$ cat src/rtl/cp0_exc_ctrl_pkg.sv
// CP0 constants shared by the exception controller, decode and forwarding:
// register numbers, field positions, handler vector, PRId and packing helpers.
package cp0_exc_ctrl_pkg;

    // CP0 register numbers
    localparam logic [4:0] CP0_SR    = 5'd12;
    localparam logic [4:0] CP0_CAUSE = 5'd13;
    localparam logic [4:0] CP0_EPC   = 5'd14;
    localparam logic [4:0] CP0_PRID  = 5'd15;

    // SR field positions
    localparam int SR_IM_HI   = 15;
    localparam int SR_IM_LO   = 10;
    localparam int SR_EXL_BIT = 1;
    localparam int SR_IE_BIT  = 0;

    // Cause field positions
    localparam int CAUSE_BD_BIT = 31;
    localparam int CAUSE_IP_HI  = 15;
    localparam int CAUSE_IP_LO  = 10;
    localparam int CAUSE_EXC_HI = 6;
    localparam int CAUSE_EXC_LO = 2;

    localparam logic [31:0] HANDLER_PC = 32'h0000_4180;
    localparam logic [31:0] PRID_VALUE = 32'h2022_1118;

    // Handler FSM; the state bit is SR.EXL itself
    typedef enum logic {
        ST_NORMAL  = 1'b0,
        ST_HANDLER = 1'b1
    } exl_state_e;

    // Build the architectural SR word; unimplemented bits read 0
    function automatic logic [31:0] pack_sr(input logic [5:0] im, input logic exl,
                                            input logic ie);
        logic [31:0] w;
        w = '0;
        w[SR_IM_HI:SR_IM_LO] = im;
        w[SR_EXL_BIT]        = exl;
        w[SR_IE_BIT]         = ie;
        return w;
    endfunction

    // Build the architectural Cause word; unimplemented bits read 0
    function automatic logic [31:0] pack_cause(input logic bd, input logic [5:0] ip,
                                               input logic [4:0] exc);
        logic [31:0] w;
        w = '0;
        w[CAUSE_BD_BIT]               = bd;
        w[CAUSE_IP_HI:CAUSE_IP_LO]    = ip;
        w[CAUSE_EXC_HI:CAUSE_EXC_LO]  = exc;
        return w;
    endfunction

endpackage

$ cat src/rtl/cp0_exc_ctrl.sv
// CP0 exception/interrupt controller: holds SR, Cause, EPC, raises the
// flush/redirect request for the M-stage instruction and services mtc0/mfc0.
module cp0_exc_ctrl
    import cp0_exc_ctrl_pkg::*;
(
    input  logic        clk,
    input  logic        reset,
    input  logic [4:0]  M_ExcCode,
    input  logic [31:0] M_PC,
    input  logic        M_BD,
    input  logic        M_Eret,
    input  logic [5:0]  HWInt,
    input  logic        M_CP0We,
    input  logic [4:0]  M_CP0Addr,
    input  logic [31:0] M_CP0WD,
    output logic [31:0] CP0RD,
    output logic        Req,
    output logic [31:0] ReqPC,
    output logic [31:0] EPCOut
);

    exl_state_e  state;
    logic [5:0]  sr_im;
    logic        sr_ie;
    logic        sr_exl;
    logic        cause_bd;
    logic [5:0]  cause_ip;
    logic [4:0]  cause_exc;
    logic [31:0] epc;

    logic        int_req;
    logic        exc_req;
    logic [31:0] epc_target;

    assign sr_exl = (state == ST_HANDLER);
    assign EPCOut = epc;

    // Request/priority logic: interrupts and exceptions both blocked while EXL=1
    always_comb begin
        // NOTE: every always_comb output gets a value on every path, otherwise a latch is inferred.
        int_req    = (|(HWInt & sr_im)) & sr_ie & ~sr_exl;
        exc_req    = (M_ExcCode != 5'd0) & ~sr_exl;
        Req        = int_req | exc_req;
        epc_target = M_BD ? (M_PC - 32'd4) : M_PC;
        if (Req)
            ReqPC = HANDLER_PC;
        else if (M_Eret)
            ReqPC = epc;
        else
            ReqPC = '0;
    end

    // mfc0 read port: always the registered (pre-write) values
    always_comb begin
        case (M_CP0Addr)
            CP0_SR:    CP0RD = pack_sr(sr_im, sr_exl, sr_ie);
            CP0_CAUSE: CP0RD = pack_cause(cause_bd, cause_ip, cause_exc);
            CP0_EPC:   CP0RD = epc;
            CP0_PRID:  CP0RD = PRID_VALUE;
            default:   CP0RD = '0;
        endcase
    end

    // Handler FSM plus SR/Cause/EPC updates; a faulting instruction's mtc0 never commits
    always_ff @(posedge clk) begin
        // NOTE: sequential state uses non-blocking assignments so every register samples pre-edge values.
        if (!reset) begin
            state     <= ST_NORMAL;
            sr_im     <= '0;
            sr_ie     <= 1'b0;
            cause_bd  <= 1'b0;
            cause_ip  <= '0;
            cause_exc <= '0;
            epc       <= '0;
        end else begin
            cause_ip <= HWInt;
            if (Req) begin
                state     <= ST_HANDLER;
                cause_exc <= int_req ? 5'd0 : M_ExcCode;
                cause_bd  <= M_BD;
                epc       <= {epc_target[31:2], 2'b00};
            end else begin
                if (M_Eret)
                    state <= ST_NORMAL;
                if (M_CP0We) begin
                    if (M_CP0Addr == CP0_SR) begin
                        sr_im <= M_CP0WD[SR_IM_HI:SR_IM_LO];
                        sr_ie <= M_CP0WD[SR_IE_BIT];
                        state <= M_CP0WD[SR_EXL_BIT] ? ST_HANDLER : ST_NORMAL;
                    end else if (M_CP0Addr == CP0_EPC) begin
                        epc <= {M_CP0WD[31:2], 2'b00};
                    end
                end
            end
        end
    end

endmodule

$ cat config.mk
export PLATFORM = ihp-sg13g2
export DESIGN_NAME = cp0_exc_ctrl
export DESIGN_NICKNAME = d
export VERILOG_FILES = /design/src/rtl/cp0_exc_ctrl_pkg.sv /design/src/rtl/cp0_exc_ctrl.sv
export SDC_FILE = /design/constraint.sdc
export NUM_CORES = 1
export LEC_CHECK = 0
export ABC_AREA = 1
export BUFFER_PORTS_ARGS = -buffer_cell sg13g2_buf_2
export CAP_MARGIN = 15
export CORE_ASPECT_RATIO = 1.2
export CORE_MARGIN = 20
export CORE_UTILIZATION = 45
export CTS_CLUSTER_SIZE = 7
export DETAILED_ROUTE_END_ITERATION = 8
export HOLD_SLACK_MARGIN = 0.08
export PLACE_DENSITY = 0.85
export SYNTH_ARGS = -nofsm -noshare
export SYNTH_HDL_FRONTEND = slang
export SYNTH_SLANG_ARGS = --single-unit
$ cat constraint.sdc
create_clock -name clk -period 1.4 [get_ports clk]
set_input_delay 0.21 -clock clk [delete_from_list [all_inputs] [get_ports clk]]
set_output_delay 0.21 -clock clk [all_outputs]
set_load 0.01 [all_outputs]
* Word level (Yosys, flattened, before mapping)
Cells that the tools add are included.
Operators by class: add/sub/neg operators 1, eq/ne operators 5, multiplexer cells 14, bitwise logic cells 7, reductions and logical operators 6
Operator list (count):
- $mux 32 | 7
- $pmux 32 s4 | 1
- $sub 32x3->32 const B | 1
- $eq 5x4->1 const B | 4
- $and 6x6->6 | 1
- $reduce_and 3->1 | 2
- $reduce_or 6->1 | 1
- $mux 1 | 5
- $mux 5 | 1
- $reduce_bool 5->1 | 1
- $reduce_bool 2->1 | 2
- $and 1x1->1 | 3
- $ne 2x2->1 const B | 1
- $not 1->1 | 2
- $or 1x1->1 | 1
Word-level totals: flip-flop bits (word level) 50, input bits 85, output and inout bits 97, word-level logic and storage cells 40

* Longest topological paths before layout
Gate-level depths: netlist of run 1.
depth in word-level cells 7, depth in mapped cells 16, depth with buffers taken out 15

* Worst setup path before layout of run 1
No wires, ideal clock.
kind input-to-output, from input port HWInt[4], to output port ReqPC[10], data arrival time 1.218 ns, required time 1.190 ns, path slack -0.028 ns, stages 9, path buffers 3, cell sequence a221oi_1 nand4_1 nand3_1 nand2_1 buf_1 inv_1 buf_2 buf_2 and3_1
On the way: cells in the longest elaborated chain, start to end 6
RTL lines:
- start, declared | line cp0_exc_ctrl.sv:12 | input logic [5:0] HWInt,
- $and 6x6->6 | line cp0_exc_ctrl.sv:41 | int_req = (|(HWInt & sr_im)) & sr_ie & ~sr_exl;
- $reduce_or 6->1 | line cp0_exc_ctrl.sv:41
- $and 1x1->1 (2 in a row) | line cp0_exc_ctrl.sv:41
- $or 1x1->1 | line cp0_exc_ctrl.sv:43 | Req = int_req | exc_req;
- $mux 32 | line cp0_exc_ctrl.sv:45 | if (Req)
- end, declared | line cp0_exc_ctrl.sv:18 | output logic [31:0] ReqPC,
No other way between the ends.

* Worst setup path after layout of run 1
from register sr_im[4], to output port ReqPC[4]
On the way: cells in the longest elaborated chain, start to end 6
RTL lines:
- start, declared | line cp0_exc_ctrl.sv:23 | logic [5:0] sr_im;
- start signal, assigned | line cp0_exc_ctrl.sv:87 | sr_im <= M_CP0WD[SR_IM_HI:SR_IM_LO];
- $and 6x6->6 | line cp0_exc_ctrl.sv:41
- $reduce_or 6->1 | line cp0_exc_ctrl.sv:41
- $and 1x1->1 (2 in a row) | line cp0_exc_ctrl.sv:41
- $or 1x1->1 | line cp0_exc_ctrl.sv:43
- $mux 32 | line cp0_exc_ctrl.sv:45
No other way between the ends.

==> out/summary.txt, run 1 <==
die height -> 169 µm
I/O pin count -> 182
Critical Path Sink Type -> output port
Overall Power -> 3.40 mW
Detailed Place HPWL -> 16900 µm
vias in the first global route -> 4351
Wirelength per Cell -> 24.9 µm
Die Area -> 25100 µm²
pin count of the biggest net entering global routing -> 9
top cell type's share of synthesized area -> 39.0%
VDD IR max -> 0.00502 V
Clock transition at path regs -> 0.06 ns
layout cell share with drive strength beyond 1 -> 30.7%
CTS root buf -> buf_4
cell mode on critical path -> buf_2
CTS tree -> built
sequential area share after synthesis -> 39.0%
Post-Syn Instances -> 516
Worst Skew -> 0.0101 ns
TritonCTS Buffers -> 9
# H-tree levels -> 3
Synth Cell Area -> 6280 µm²
Leakage Power -> 304 nW
Final Hold Viols -> 0
max-cap violations -> 0
worst-skew pair later-pin latency -> 0.24 ns
drt total wl -> 21000 µm
Finished Layout Cells -> 841
placed insts -> 803
Fin Setup TNS -> -15.12 ns
CP Launch Type -> flip-flop
number of unique standard cell types used by synthesis -> 32
Placed Instance Area -> 8780 µm²
largest area contributor in the netlist -> dfrbpq_1
synth warn -> 1
GPL Wtd Cong -> 0.595
Clock Path Buffers -> 2
Finished Cell Area -> 9530 µm²
Max transition margin -> 90.2%
first-pass GRT wire length -> 30500 µm
failing checks -> setup timing
worst-path maximum fanout -> 7
Max stage delay on crit path -> 0.19 ns
setup violators final -> 73
Setup Crit Path Kind -> flip-flop to output port
top post-synthesis cells by area -> dfrbpq_1, nand2_1, o21ai_1, nor2_1, inv_1
gr ovfl total -> 0
antenna fix cells -> 0
DRT iter0 DRCs -> 289
area delta synth->final -> 51.6%
final worst slack -> -0.327 ns
Hold Crit Class -> input port to flip-flop
Period minus WS final -> 1.73 ns
DR WL Metal3 -> 8280 µm
initial antenna violation count -> 0
Worst EP arrival -> 1.52 ns
gr usage total -> 11.0%
Rows -> 33
crit path cell chain -> a221oi_1 -> nand4_1 -> nand3_1 -> buf_1 -> nand2_2 -> inv_2 -> buf_2 -> and3_1 -> buf_2
status -> finished, violations left
core footprint -> 13400 µm²
Worst Tran Pin Value -> 0.246 ns
ratio of total power to cell area -> 357 nW/µm²
WL Metal2 -> 11400 µm
WHS -> 0.125 ns
max-fanout violation count -> 0
Tap Count -> 0
die width -> 148 µm
DRT Pass-1 Iters -> 4
fin. max-slew vios -> 0
vias post-DR -> 4577
DRC -> 0
flops & latches, synth -> 50
ys flop type -> dfrbpq_1
CTS Hold Buffers Added -> 0
Nets -> 922
Initial Utilization -> 46.8%
Final period util -> 123%
Metal4 wire len -> 1200 µm
Post-Syn Area per Cell -> 12.2 µm²
CP required -> 1.19 ns
most instantiated cells after synthesis -> inv_1, nand2_1, nor2_1, o21ai_1, dfrbpq_1
vias per inst -> 5.44
antenna-violating nets left -> 0
CP max stage cell -> dfrbpq_1
CTS Sinks -> 50
Fmax -> 579 MHz
RSZ-0062 raised after global routing -> true
IO Port Bufs -> 175
-- cell type report --
| class | instances | area, µm² |
|---|---|---|
| fillers | 666 | 3880 |
| multi-input cells | 350 | 3270 |
| repair buffers | 291 | 2800 |
| flip-flops and latches | 50 | 2450 |
| inverters | 81 | 452 |
| tie cells | 54 | 392 |
| clock buffers | 9 | 131 |
| clock inverters | 6 | 32.7 |
-- sequential cells by signal, indices dropped and copies added, names as in the netlist --
register   flops
sr_exl         1
cause_exc      5
sr_im          6
sr_ie          1
EPCOut        30
cause_bd       1
cause_ip       6
-- final timing paths --
path                startpoint           end  slack, ns  cells after the start
setup / recovery      sr_im[4]      ReqPC[4]      -0.33                      9
setup reg to reg      sr_im[4]      sr_im[0]      -0.25                     12
hold reg to reg   cause_exc[4]  cause_exc[4]       0.31                      2
hold / removal        HWInt[3]   cause_ip[3]       0.12                      3
-- cell usage in the layout (no fill, tap or decap), types with 15 or more instances in the layout --
cell / n
nor3_2: 22
a21oi_1: 43
buf_2: 189
o21ai_1: 56
inv_1: 83
dfrbpq_1: 49
buf_1: 82
tiehi: 50
nor2_1: 60
nand2_1: 78
nand3_1: 23
buf_8: 15
-- critical path, delay by kind of cell, from the launching register on --
family	cells	cell delay, ns
compound gates	1	0.18
buf+inv	4	0.38
flops	1	0.19
simple gates	4	0.53
-- routing by layer --
layer	vias to the layer above	share of wire, %	track usage (%)
Metal5	-	0.15	0
Metal4	6	5.7	0.167
Metal3	215	39	15.1
Metal2	2054	55	30.9
Metal1	2302	-	-
-- stage by stage --
stage	utilization, %	setup slack [ns]
2_1_floorplan	-	0.00403
3_3_place_gp	65.4	-0.103
3_5_place_dp	65.4	-0.189
4_1_cts	70.4	-0.229
5_1_grt	71.0	-0.409
6_report	71.0	-0.327
-- cells by family after synthesis --
family          synth area share (%)
flops                           39.0
xor+xnor                        1.16
compound gates                  18.8
other cells                    0.231
simple gates                    29.6
buf+inv                         11.2
-- where the power goes --
group          internal [mW]  total, mW  switching (mW)
Sequential              2.04       2.09          0.0480
Combinational          0.339      0.725           0.386
Clock                  0.250      0.589           0.338
Total                   2.63       3.40           0.772
-- what timing repair did --
item                                    4_1_cts  5_1_grt
gates resized for setup                      53        9
endpoints found under the setup margin       56       94
hold endpoints to repair                      0        0
setup buffers                                21        9
pin swaps                                     7        7
(Power assumes the default switching activity.)
==> inputs of run 2 (changes only) <==
--- a/config.mk
+++ b/config.mk
@@ -8,7 +8,7 @@
 export ABC_AREA = 1
 export BUFFER_PORTS_ARGS = -buffer_cell sg13g2_buf_2
 export CAP_MARGIN = 15
-export CORE_ASPECT_RATIO = 1.2
+export CORE_ASPECT_RATIO = 1.5
 export CORE_MARGIN = 20
 export CORE_UTILIZATION = 45
 export CTS_CLUSTER_SIZE = 7
==> constraint.sdc (replaced) <==
create_clock -name clk -period 1.4 [get_ports clk]
set_input_delay 0.21 -clock clk [delete_from_list [all_inputs] [get_ports clk]]
set_output_delay 0.21 -clock clk [all_outputs]
set_load 0.005 [all_outputs]
==> run 2 against run 1 <==
Net effect: the run still ends with setup timing unresolved; combinational power down 2%; clock power is 51% higher; design area up 0.84%; fmax increased by 11%; largest power group unchanged; first-iteration DRC count up 24%; sequential share of layout area down 0.21 points; via count up 3.3%; worst setup slack improved by 0.18 ns; clock skew decreased by 0.0063 ns; wire length grew 5.0%.
==> out/summary.txt, run 2 (synthesized netlist as in run 1, its figures left out) <==
Period minus WS final -> 1.55 ns (was 1.73 ns)
Clock transition at path regs -> 0.03 ns (was 0.06 ns)
antenna-violating nets left -> 0 (unchanged)
die height -> 185 µm (was 169 µm)
Die Area -> 25200 µm² (was 25100 µm²)
Comb power frac -> 19.2% (was 21.3%)
initial antenna violation count -> 0 (unchanged)
Fmax -> 646 MHz (was 579 MHz)
WHS -> 0.177 ns (was 0.125 ns)
cell mode on critical path -> buf_2 (unchanged)
drt total wl -> 22000 µm (was 21000 µm)
status -> finished, violations left (unchanged)
Rows -> 37 (was 33)
IO Port Bufs -> 175 (unchanged)
gr ovfl total -> 0 (unchanged)
critical path buffer and inverter count -> 5 (was 4)
gr usage total -> 11.5% (was 11.0%)
Max Used Layer -> Metal5 (unchanged)
Worst Tran Pin Value -> 0.285 ns (was 0.246 ns)
DRT iter0 DRCs -> 359 (was 289)
DRC -> 0 (unchanged)
Setup Crit Path Kind -> flip-flop to output port (unchanged)
worst-skew pair later-pin latency -> 0.18 ns (was 0.24 ns)
pin count of the biggest net entering global routing -> 9 (unchanged)
Crit path max-delay family -> buffers and inverters (was simple AND/OR/NAND/NOR gates)
final worst slack -> -0.149 ns (was -0.327 ns)
core footprint -> 13400 µm² (about the same)
crit path cell chain -> nand2_2 -> inv_2 -> a221oi_1 -> nand4_1 -> buf_2 -> nand3_1 -> nand2_2 -> buf_8 -> buf_2 -> nor3_2 -> buf_2 (was a221oi_1 -> nand4_1 -> nand3_1 -> buf_1 -> nand2_2 -> inv_2 -> buf_2 -> and3_1 -> buf_2)
RSZ-0062 raised after global routing -> true (unchanged)
Fin Setup TNS -> -3.45 ns (was -15.12 ns)
max reg flops -> 30 (unchanged)
Reg power frac -> 56.8% (was 61.4%)
setup violators final -> 46 (was 73)
Clock Path Buffers -> 2 (unchanged)
DR WL Metal3 -> 8080 µm (was 8280 µm)
vias per inst -> 5.67 (was 5.44)
max-fanout violation count -> 0 (unchanged)
max-cap violations -> 0 (unchanged)
clock power share -> 24.0% (was 17.3%)
I/O pin count -> 182 (unchanged)
WL Metal2 -> 12000 µm (was 11400 µm)
CTS root buf -> buf_8 (was buf_4)
VDD IR max -> 0.00770 V (was 0.00502 V)
most common library cell in the layout ignoring fill and taps -> buf_2 (unchanged)
Leakage Power -> 303 nW (was 304 nW)
P_int -> 2.87 mW (was 2.63 mW)
vias post-DR -> 4727 (was 4577)
TritonCTS Buffers -> 9 (unchanged)
placed insts -> 798 (was 803)
Nets -> 915 (was 922)
Critical Path Sink Type -> output port (unchanged)
Max stage delay on crit path -> 0.18 ns (was 0.19 ns)
Max transition margin -> 88.6% (was 90.2%)
Worst EP arrival -> 1.34 ns (was 1.52 ns)
most frequent cells in the layout -> buf_2, inv_1, buf_1 (unchanged)
Finished Layout Cells -> 834 (was 841)
CTS tree -> built (unchanged)
Overall Power -> 3.70 mW (was 3.40 mW)
first-pass GRT wire length -> 31700 µm (was 30500 µm)
CTS Hold Buffers Added -> 0 (unchanged)
layout cell share with drive strength beyond 1 -> 32.3% (was 30.7%)
dpl ws -> -0.203 ns (was -0.189 ns)
CP max stage cell -> dfrbpq_2 (was dfrbpq_1)
Tap Count -> 0 (unchanged)
Initial Utilization -> 46.8% (about the same)
Hold Crit Class -> input port to flip-flop (unchanged)
Fillers -> 665 (was 666)
die width -> 136 µm (was 148 µm)
ratio of total power to cell area -> 385 nW/µm² (was 357 nW/µm²)
Detailed Place HPWL -> 17500 µm (was 16900 µm)
P_sw -> 0.828 mW (was 0.772 mW)
failing checks -> setup timing (unchanged)
final core utilization -> 71.6% (was 71.0%)
Metal4 wire len -> 1910 µm (was 1200 µm)
worst-path maximum fanout -> 8 (was 7)
Placed Instance Area -> 8760 µm² (was 8780 µm²)
area delta synth->final -> 52.9% (was 51.6%)
CTS Sinks -> 50 (unchanged)
Finished Cell Area -> 9610 µm² (was 9530 µm²)
fin. max-slew vios -> 0 (unchanged)
Net Sw Frac -> 22.4% (was 22.7%)
DRT Pass-1 Iters -> 5 (was 4)
GPL Wtd Cong -> 0.580 (was 0.595)
CP Launch Type -> flip-flop (unchanged)
# H-tree levels -> 3 (unchanged)
CP required -> 1.19 ns (about the same)
vias in the first global route -> 4367 (was 4351)
Wirelength per Cell -> 26.4 µm (was 24.9 µm)
Final Hold Viols -> 0 (unchanged)
Worst Skew -> 0.00385 ns (was 0.0101 ns)
antenna fix cells -> 0 (unchanged)
Final period util -> 111% (was 123%)
run 2: changes by cell type in the layout (fill, tap and decap cells not counted), sizes merged:
cell  delta
buf      -7
run 2: final timing paths:
| path | start | end | slack [ns] | cells past startpoint |
|---|---|---|---|---|
| max | sr_im[0] | ReqPC[23] | -0.15 | 11 |
| min | HWInt[1] | cause_ip[1] | 0.18 | 3 |
| max reg2reg | sr_im[0] | EPCOut[18] | -0.05 | 14 |
| min reg2reg | cause_exc[2] | cause_exc[2] | 0.30 | 2 |
run 2: power by group through the flow:
stage                     logic, mW  registers [mW]  clock network, mW
after global routing          0.768            2.11              0.941
after global placement        0.563            2.11                  0
after CTS                     0.639            2.10              0.884
after floorplan               0.274            2.10                  0
final                         0.709            2.10              0.888
after detailed placement      0.586            2.12                  0
run 2: layer usage:
layer / up-vias / GRT usage [%]
Metal5: - / 0
Metal4: 6 / 1.60
Metal3: 269 / 14.8
Metal2: 2153 / 31.7
Metal1: 2299 / -
run 2: area by class of cell:
cell class | count | area (µm²) | area share [%]
Clock inverter | 6 | 32.7 | 0.340
Multi-Input combinational cell | 350 | 3320 | 34.5
Timing Repair Buffer | 284 | 2730 | 28.5
Inverter | 81 | 466 | 4.85
Sequential cell | 50 | 2450 | 25.5
Clock buffer | 9 | 212 | 2.21
Tie cell | 54 | 392 | 4.08
run 2: what timing repair did:
action	in CTS	in global routing
setup endpoints to repair	71	82
setup buffers	15	15
resized for setup	40	28
pin swaps	5	20
run 2: worst min-delay path, stage by stage:
cell     delay, ns
buf_2         0.06
nand2_1       0.03
inv_1         0.02
==> inputs of run 3 (changes only) <==
--- a/config.mk
+++ b/config.mk
@@ -5,16 +5,16 @@
 export SDC_FILE = /design/constraint.sdc
 export NUM_CORES = 1
 export LEC_CHECK = 0
-export ABC_AREA = 1
+export ABC_AREA = 0
 export BUFFER_PORTS_ARGS = -buffer_cell sg13g2_buf_2
 export CAP_MARGIN = 15
 export CORE_ASPECT_RATIO = 1.5
 export CORE_MARGIN = 20
-export CORE_UTILIZATION = 45
+export CORE_UTILIZATION = 27
 export CTS_CLUSTER_SIZE = 7
 export DETAILED_ROUTE_END_ITERATION = 8
 export HOLD_SLACK_MARGIN = 0.08
-export PLACE_DENSITY = 0.85
+export PLACE_DENSITY = 0.57
 export SYNTH_ARGS = -nofsm -noshare
 export SYNTH_HDL_FRONTEND = slang
 export SYNTH_SLANG_ARGS = --single-unit
==> run 3 against run 2 <==
Net effect: the run still ends with setup timing unresolved; wire length is 3.3% lower; global-route usage is 4.2 points lower; worst hold slack better by 0.010 ns; sequential share of layout area is 0.38 points higher; power is 2.9% lower; combinational power is 12% lower; register-to-register slack better by 0.15 ns; largest power group unchanged; largest cell class unchanged; critical path type unchanged.
==> out/summary.txt, run 3 <==
Finished Cell Area -> 9470 µm² (was 9610 µm²)
DRT iter0 DRCs -> 231 (was 359)
Wirelength per Cell -> 28.2 µm (was 26.4 µm)
Initial Utilization -> 27.9% (was 46.8%)
TritonCTS Buffers -> 9 (unchanged)
Clock transition at path regs -> 0.03 ns (about the same)
DRC -> 0 (unchanged)
clock power share -> 24.0% (about the same)
Rows -> 49 (was 37)
CP required -> 1.19 ns (about the same)
core footprint -> 23500 µm² (was 13400 µm²)
VDD IR max -> 0.0259 V (was 0.00770 V)
Critical Path Sink Type -> output port (unchanged)
Setup Crit Path Kind -> flip-flop to output port (unchanged)
Worst Tran Pin Value -> 0.255 ns (was 0.285 ns)
Post-Syn Area per Cell -> 14.3 µm² (was 12.2 µm²)
count leader, synth -> and2_1
first-pass GRT wire length -> 31500 µm (was 31700 µm)
P_int -> 2.86 mW (was 2.87 mW)
P_sw -> 0.736 mW (was 0.828 mW)
Post-Syn Instances -> 458 (was 516)
R2R cell count -> 9 (was 14)
max reg flops -> 30 (unchanged)
most common library cell in the layout ignoring fill and taps -> buf_2 (unchanged)
hold depth -> 2 (was 3)
IO Port Bufs -> 175 (unchanged)
top post-synthesis cells by area -> dfrbpq_1, mux2_1, and2_1, nor2_1, a21oi_1 (was dfrbpq_1, nand2_1, o21ai_1, nor2_1, inv_1)
ys flop type -> dfrbpq_1 (unchanged)
Net Sw Frac -> 20.5% (was 22.4%)
Clock Path Buffers -> 2 (unchanged)
Max transition margin -> 89.8% (was 88.6%)
# H-tree levels -> 3 (unchanged)
CTS tree -> built (unchanged)
flops & latches, synth -> 50 (unchanged)
worst-path maximum fanout -> 8 (unchanged)
layout cell share with drive strength beyond 1 -> 30.1% (was 32.3%)
most instantiated cells after synthesis -> and2_1, dfrbpq_1, nor2_1, a21oi_1, mux2_1 (was inv_1, nand2_1, nor2_1, o21ai_1, dfrbpq_1)
final worst slack -> -0.0450 ns (was -0.149 ns)
vias post-DR -> 4102 (was 4727)
I/O pin count -> 182 (unchanged)
DRT Pass-1 Iters -> 4 (was 5)
Fmax -> 692 MHz (was 646 MHz)
vias per inst -> 5.44 (was 5.67)
CTS root buf -> buf_8 (unchanged)
Tap Count -> 0 (unchanged)
sequential area share after synthesis -> 37.5% (was 39.0%)
Worst EP arrival -> 1.23 ns (was 1.34 ns)
synth warn -> 1 (unchanged)
Detailed Place HPWL -> 18300 µm (was 17500 µm)
die width -> 167 µm (was 136 µm)
die height -> 231 µm (was 185 µm)
Leakage Power -> 922 nW (was 303 nW)
failing checks -> setup timing (unchanged)
Comb power frac -> 17.3% (was 19.2%)
area delta synth->final -> 44.9% (was 52.9%)
most frequent cells in the layout -> buf_2, buf_1, and2_1 (was buf_2, inv_1, buf_1)
CTS Sinks -> 50 (unchanged)
initial antenna violation count -> 0 (unchanged)
WHS -> 0.187 ns (was 0.177 ns)
Placed Instance Area -> 8980 µm² (was 8760 µm²)
Reg power frac -> 58.7% (was 56.8%)
Period minus WS final -> 1.44 ns (was 1.55 ns)
Hold Crit Class -> input port to flip-flop (unchanged)
Die Area -> 38500 µm² (was 25200 µm²)
max-fanout violation count -> 0 (unchanged)
antenna fix cells -> 0 (unchanged)
status -> finished, violations left (unchanged)
setup violators final -> 29 (was 46)
largest area contributor in the netlist -> dfrbpq_1 (unchanged)
worst-skew pair later-pin latency -> 0.18 ns (about the same)
vias in the first global route -> 4237 (was 4367)
Final Hold Viols -> 0 (unchanged)
pin count of the biggest net entering global routing -> 9 (unchanged)
CP Launch Type -> flip-flop (unchanged)
final core utilization -> 40.4% (was 71.6%)
drt total wl -> 21300 µm (was 22000 µm)
GPL Wtd Cong -> 0.603 (was 0.580)
RSZ-0062 raised after global routing -> true (unchanged)
top cell type's share of synthesized area -> 37.5% (was 39.0%)
fin. max-slew vios -> 0 (unchanged)
antenna-violating nets left -> 0 (unchanged)
Fin Setup TNS -> -0.747 ns (was -3.45 ns)
gr ovfl total -> 0 (unchanged)
gr usage total -> 7.35% (was 11.5%)
Final period util -> 103% (was 111%)
max-cap violations -> 0 (unchanged)
ratio of total power to cell area -> 379 nW/µm² (was 385 nW/µm²)
Nets -> 835 (was 915)
Synth Cell Area -> 6540 µm² (was 6280 µm²)
number of unique standard cell types used by synthesis -> 33 (was 32)
Worst Skew -> 0.00297 ns (was 0.00385 ns)
## run 3: changes by cell type after synthesis, moves of 12 or more
cell / delta
nand2_1: -54
a22oi_1: +15
xnor2_1: +13
inv_1: -67
mux2_1: +33
nor2_1: -18
o21ai_1: -32
nor4_1: +12
and2_1: +50
## run 3: power by group through the flow
stage / Clock [mW] / Combinational [mW] / Sequential, mW
after floorplan: 0 / 0.276 / 2.10
after global placement: 0 / 0.585 / 2.13
after detailed placement: 0 / 0.593 / 2.13
after CTS: 0.890 / 0.615 / 2.11
after global routing: 0.943 / 0.687 / 2.12
final: 0.861 / 0.622 / 2.11
## run 3: cells by family after synthesis
logic type	synth area share (%)
buffers and inverters	6.16
muxes	9.15
DFF	37.5
and+or+nand+nor	31.8
other	0.222
xor gates and xnor gates	3.55
AOI/OAI and AO/OA	11.6
## run 3: per-layer routing
layer / vias to the layer above / wire length, µm / GRT usage (%)
Metal1: 2156 / - / -
Metal2: 1826 / 11400 / 18.9
Metal3: 112 / 9340 / 11.3
Metal4: 8 / 529 / 0
Metal5: - / 43 / 0
## run 3: per-stage QoR
stage / std cells / worst slack [ns] / power, mW
floorplan: 510 / 0.211 / 2.38
global placement: 728 / -0.0200 / 2.71
detailed placement: 728 / -0.0297 / 2.72
CTS: 751 / -0.0787 / 3.62
global route: 754 / -0.181 / 3.75
finish: 754 / -0.0450 / 3.59
## run 3: path summary, 6_finish.rpt
path,endpoint,slack (ns),startpoint
worst max-delay path,ReqPC[30],-0.04,sr_im[1]
worst min-delay path,cause_ip[0],0.19,HWInt[0]
worst max register to register,sr_im[3],0.10,sr_im[1]
worst min register to register,cause_exc[2],0.30,cause_exc[2]
## run 3: critical path, stage by stage, from the launching register on
cell	delay, ns
dfrbpq_2	0.18
a22oi_1	0.11
nand3_1	0.18
a21oi_2	0.10
and2_2	0.14
buf_8	0.10
buf_16	0.08
and2_1	0.09
buf_2	0.08
## run 3: cell type report
| class | instances | area, µm² |
|---|---|---|
| clock buffer | 9 | 212 |
| clock inverter | 6 | 32.7 |
| fill | 1539 | 14000 |
| inverter | 13 | 76.2 |
| multi-input combinational | 353 | 3690 |
| sequential | 50 | 2450 |
| tie | 54 | 392 |
| timing repair buffer | 269 | 2610 |
## run 3: what timing repair did
item | in CTS | in global routing
gates resized for setup | 14 | 9
setup buffers | 8 | 9
gates cloned | 0 | 0
hold buffers | 0 | 0
endpoints found under the setup margin | 39 | 47
pin swaps | 4 | 8
endpoints found under the hold margin | 0 | 0
